File: src/rtl/horner_eval_seq.sv
// horner_eval_seq
// Fixed-point polynomial evaluator using Horner's rule:
//   y = c_N*x^N + ... + c_1*x + c_0, with the order N <= MAX_ORDER chosen per sample.
// One multiply-accumulate step runs per clock. Coefficients live in an internal
// register file that can be written while the block is idle.
//
// Ports
//   Clock         rising-edge clock
//   GlobalReset   synchronous, active-low reset
//   x_i           signed sample (FRAC fractional bits), latched on accept
//   srdyi_i       sample valid
//   order_i       polynomial order N, clamped to MAX_ORDER, latched on accept
//   coeff_we_i    coefficient write strobe (honoured only while idle)
//   coeff_addr_i  coefficient index k
//   coeff_data_i  coefficient value c_k (FRAC fractional bits)
//   busy_o        high while the MAC state is active
//   y_o           registered result, held until the next result
//   srdyo_o       one-cycle result-valid pulse
//   ovf_o         saturation occurred while producing the current y_o
//
// Handshake: there is no back-pressure. A sample is accepted on any clock edge
// where srdyi_i=1 while the block is idle (busy_o=0); srdyi_i during MAC is
// dropped. Each accepted sample yields exactly one srdyo_o pulse, N+1 edges after
// the accept edge. The block is idle during the srdyo_o cycle, so a new sample
// may be accepted in that same cycle.
module horner_eval_seq #(
  parameter int X_W       = 21,
  parameter int C_W       = 24,
  parameter int FRAC      = 16,
  parameter int ACC_W     = 40,
  parameter int OUT_W     = 21,
  parameter int MAX_ORDER = 7,
  parameter int ORDER_W   = 3
) (
  input  logic               Clock,
  input  logic               GlobalReset,
  input  logic [X_W-1:0]     x_i,
  input  logic               srdyi_i,
  input  logic [ORDER_W-1:0] order_i,
  input  logic               coeff_we_i,
  input  logic [ORDER_W-1:0] coeff_addr_i,
  input  logic [C_W-1:0]     coeff_data_i,
  output logic               busy_o,
  output logic [OUT_W-1:0]   y_o,
  output logic               srdyo_o,
  output logic               ovf_o
);

  // Full-precision product width.
  localparam int PW = ACC_W + X_W;

  // 2^(FRAC-1), the round-half-up offset.
  localparam logic signed [PW-1:0] HALF = {{(PW-FRAC){1'b0}}, 1'b1, {(FRAC-1){1'b0}}};

  localparam logic signed [ACC_W-1:0] ACC_MAX = {1'b0, {(ACC_W-1){1'b1}}};
  localparam logic signed [ACC_W-1:0] ACC_MIN = {1'b1, {(ACC_W-1){1'b0}}};
  localparam logic signed [OUT_W-1:0] OUT_MAX = {1'b0, {(OUT_W-1){1'b1}}};
  localparam logic signed [OUT_W-1:0] OUT_MIN = {1'b1, {(OUT_W-1){1'b0}}};

  typedef enum logic {
    IDLE = 1'b0,
    MAC  = 1'b1
  } state_t;

  state_t                    state;
  logic signed [X_W-1:0]     x_r;
  logic [ORDER_W-1:0]        k;
  logic signed [ACC_W-1:0]   acc;
  logic                      sticky;
  logic signed [C_W-1:0]     coef [MAX_ORDER+1];

  // Accept-side decode
  logic [ORDER_W-1:0]        order_sel;
  logic                      addr_ok;

  // One Horner step
  logic signed [PW-1:0]      prod;
  logic signed [PW-1:0]      rsum;
  logic signed [PW-1:0]      t;
  logic                      t_fits;
  logic signed [ACC_W-1:0]   t_sat;
  logic signed [C_W-1:0]     c_next;
  logic signed [ACC_W:0]     s2;
  logic                      s2_fits;
  logic signed [ACC_W-1:0]   acc_step;
  logic                      step_sat;

  // Output conversion
  logic                      out_fits;
  logic signed [OUT_W-1:0]   y_sat;

  assign busy_o = (state == MAC);

  always_comb begin
    order_sel = order_i;
    if (int'(order_i) > MAX_ORDER) begin
      order_sel = ORDER_W'(MAX_ORDER);
    end
    addr_ok = (int'(coeff_addr_i) <= MAX_ORDER);
  end

  always_comb begin
    prod   = PW'(acc) * PW'(x_r);
    rsum   = prod + HALF;
    t      = rsum >>> FRAC;
    // t fits in ACC_W bits when every bit above the accumulator sign bit
    // matches the sign.
    t_fits = (t[PW-1:ACC_W-1] == {(PW-ACC_W+1){t[PW-1]}});
    t_sat  = t_fits ? t[ACC_W-1:0] : (t[PW-1] ? ACC_MIN : ACC_MAX);

    c_next = coef[k - 1'b1];
    // One guard bit is enough for the sum of two in-range values.
    s2       = {t_sat[ACC_W-1], t_sat} + {{(ACC_W+1-C_W){c_next[C_W-1]}}, c_next};
    s2_fits  = (s2[ACC_W] == s2[ACC_W-1]);
    acc_step = s2_fits ? s2[ACC_W-1:0] : (s2[ACC_W] ? ACC_MIN : ACC_MAX);
    step_sat = !t_fits || !s2_fits;

    out_fits = (acc[ACC_W-1:OUT_W-1] == {(ACC_W-OUT_W+1){acc[ACC_W-1]}});
    y_sat    = out_fits ? acc[OUT_W-1:0] : (acc[ACC_W-1] ? OUT_MIN : OUT_MAX);
  end

  always_ff @(posedge Clock) begin
    if (!GlobalReset) begin
      state   <= IDLE;
      x_r     <= '0;
      k       <= '0;
      acc     <= '0;
      sticky  <= 1'b0;
      y_o     <= '0;
      srdyo_o <= 1'b0;
      ovf_o   <= 1'b0;
      for (int i = 0; i <= MAX_ORDER; i++) begin
        coef[i] <= '0;
      end
    end else begin
      srdyo_o <= 1'b0;
      case (state)
        IDLE: begin
          if (srdyi_i) begin
            x_r    <= x_i;
            k      <= order_sel;
            acc    <= {{(ACC_W-C_W){coef[order_sel][C_W-1]}}, coef[order_sel]};
            sticky <= 1'b0;
            state  <= MAC;
          end
          // Non-blocking write: an accept on this same edge still reads the
          // old coefficient.
          if (coeff_we_i && addr_ok) begin
            coef[coeff_addr_i] <= coeff_data_i;
          end
        end
        MAC: begin
          if (k == '0) begin
            y_o     <= y_sat;
            ovf_o   <= sticky || !out_fits;
            srdyo_o <= 1'b1;
            sticky  <= 1'b0;
            state   <= IDLE;
          end else begin
            acc <= acc_step;
            k   <= k - 1'b1;
            if (step_sat) begin
              sticky <= 1'b1;
            end
          end
        end
        default: state <= IDLE;
      endcase
    end
  end

endmodule

File: config.mk
export PLATFORM = asap7
export DESIGN_NAME = horner_eval_seq
export DESIGN_NICKNAME = d
export VERILOG_FILES = /design/src/rtl/horner_eval_seq.sv
export SDC_FILE = /design/constraint.sdc
export NUM_CORES = 2
export LEC_CHECK = 0
export BUFFER_PORTS_ARGS = -buffer_cell BUFx4_ASAP7_75t_R
export CORE_MARGIN = 0.75
export CORE_UTILIZATION = 55
export CORNER = BC
export CTS_BUF_LIST = BUFx4_ASAP7_75t_R BUFx8_ASAP7_75t_R BUFx16f_ASAP7_75t_R
export CTS_CLUSTER_SIZE = 28
export DETAILED_ROUTE_END_ITERATION = 10
export PLACE_DENSITY = 0.73
export SYNTH_ARGS = -nofsm -noshare
export SYNTH_HDL_FRONTEND = slang
export SYNTH_SLANG_ARGS = --single-unit
File: constraint.sdc
# times in ps, capacitances in fF
create_clock -name Clock -period 2800 [get_ports Clock]
set_input_delay 280 -clock Clock [delete_from_list [all_inputs] [get_ports Clock]]
set_output_delay 280 -clock Clock [all_outputs]
set_load 5 [all_outputs]
==> impl_metrics.tcl <==
set metrics [dict create \
    path_clk_slew_ps 15 \
    synth-main-ff-cell "DFFHQNx1" \
    fin_ws_ps 1403 \
    hold_start "y_o[3]$_SDFFE_PN0P_" \
    cts_resized 0 \
    fin_setup_tns_ps 0 \
    root_buffer "BUFx8" \
    cts.sinks 281 \
    final_cell_mix "INVx1, NOR2x1, FAx1" \
    drive_above_1_share_pct 22.8 \
    viasPerCell 7.77 \
    period_share_pct 49.9 \
    setup_violations 0 \
    syn-num-nets 7383 \
    syn_inst 6556 \
    clock_path_buffers 3 \
    route.m4.wl_um 2320 \
    n_antenna_cell 0 \
    crit_arrival_ps 1460 \
    ys_seq_elements 281 \
    layout_min_cycle_time_ps 1397 \
    grt_pass1_vias 48107 \
    dieArea_um2 1380 \
    max_cap_viol_count 0 \
    status "finished with violations" \
    gp_congestion 0.625 \
    grt_use_total_pct 14.3 \
    slew_headroom_pct -12.6 \
    grt_start_max_net_pins 154 \
    finalMaxSlewViolations 92 \
    layout_commonest_cell "INVx1" \
    syn_area_um2 700 \
    min_path_type "reg -> reg" \
    finalClockSkew_ps 10.7 \
    yosysWarningCount 1 \
    whs_ps 52.0 \
    post-cts-setup-buffer-count 0 \
    port_buffers 78 \
    synth_area_per_cell_um2 0.107 \
    initial_utilization_pct 55.6 \
    grt_pass1_wl_um 25700 \
    failed_checks "max-slew violations" \
    ys_types 46 \
    postSynth.asyncResetShare_pct 0 \
    die_h_um 37.2 \
    critPathCaptureType "register" \
    nFillCells 6688 \
    cp.required_ps 2862 \
    clkLatencyLatePin_ps 71 \
    dp_slack_ps 1427 \
    overflow 0 \
    h-tree-depth 1 \
    ys_seq_area_share_pct 11.7 \
    fp.dieW_um 37.2 \
    ioPinCount 79 \
    cp_slowest_cell "DFFHQNx1" \
    worstSetupPathType "reg -> reg" \
    core_area_um2 1260 \
    firstDrtPassIters 4 \
    postCtsHoldBufs 0 \
    rsz0062_at_grt "no" \
    r2r_start "acc[39]$_SDFFE_PN0P_" \
    dp_hpwl_um 12300 \
    rows 131 \
    crit_path_start "acc[39]$_SDFFE_PN0P_" \
    drc 0 \
    routedWlPerCell_um 2.49 \
    cp-start-kind "register" \
    max_freq_mhz 716 \
    postRouteAntennaNets 0 \
    final_nets 7121 \
    max_stage_delay_ps 122 \
    cts_buffers 17 \
    cts_tree "built" \
    drt_iter0_markers 1262 \
    worst_slew_pin_slew_ps 360 \
    finalWirelength_um 16500 \
    m3_length_um 8440 \
    hold_violations 0 \
    via_count 51561 \
    path_max_fanout 44 \
    synthToLayoutAreaGrowth_pct -0.0854 \
    wl_m2_um 5520 \
]
worst max-delay path: cells and delay by family, from the launching register on:
family / cells / cell delay, ps
AND/OR/NAND/NOR: 11 / 351
adder cells (fa/ha/maj): 6 / 237
flip-flops: 1 / 122
XOR/XNOR: 3 / 169
buffers and inverters: 6 / 168
AO/OA/AOI/OAI: 10 / 306
metal layers:
| layer | track usage, % | vias to the layer above | part of all wire [%] |
|---|---|---|---|
| M1 | - | 17734 | - |
| M7 | 0.0359 | - | 0.024 |
| M2 | 34.4 | 29384 | 33 |
| M6 | 0.0894 | 2 | 0.054 |
| M4 | 2.83 | 242 | 14 |
| M3 | 30.6 | 4189 | 51 |
| M5 | 1.30 | 10 | 1.5 |
cell usage after synthesis (all sizes together) (114+ instances only):
library cell  instances  area (um^2)
AND3                321         28.1
NAND2               270         23.7
AO21                370         32.4
OA21                154         15.7
OR2                 147         12.9
XOR2                145         23.3
OA211               187         21.8
DFFHQN              281         81.9
OR3                 114         9.97
FA                  772          158
AND2                239         20.9
MAJ                 125         16.4
INV                1650         72.2
NOR2                828         72.5
XNOR2               180         28.9
BUF                 421         31.2
state kept, by name (all words and copies together) (netlist names):
name	flops
y_o	21
k	3
x_r	21
coef	192
acc	40
sticky	1
srdyo_o	1
ovf_o	1
busy_o	1
logic make-up after synthesis:
| group | synth area share (%) |
|---|---|
| AOI/OAI and AO/OA | 15.4 |
| xor gates and xnor gates | 7.45 |
| adders and majority gates | 24.8 |
| buffers and inverters | 14.8 |
| DFF | 11.7 |
| and+or+nand+nor | 25.8 |
metrics by stage:
step / instance area (um^2) / util [%] / std cells
detailed placement: 693 / 54.9 / 6603
CTS: 700 / 55.5 / 6632
global placement: 692 / 54.9 / 6602
floorplan: 700 / - / 6556
finish: 700 / 55.5 / 6632
global route: 700 / 55.5 / 6632
path summary, 6_finish.rpt:
path	endpoint	slack, ps	cells past startpoint
max	acc[10]$_SDFFE_PN0P_	1403	36
min	y_o[3]$_SDFFE_PN0P_	52	2
max reg2reg	acc[10]$_SDFFE_PN0P_	1403	36
min reg2reg	y_o[3]$_SDFFE_PN0P_	52	2
area by class of cell:
cell class              instances  area, um^2  area share, %
repair buffers                140        13.9           1.98
clock inverters                 8        1.01          0.144
flip-flops and latches        281        82.0           11.7
inverters                    1650        72.2           10.3
well taps                     328        9.56           1.37
multi-input cells            4204         515           73.6
clock buffers                  21        6.15          0.879
Power is not shown: default switching activity piles up to over one toggle a cycle in this logic, so the estimate is an artifact.
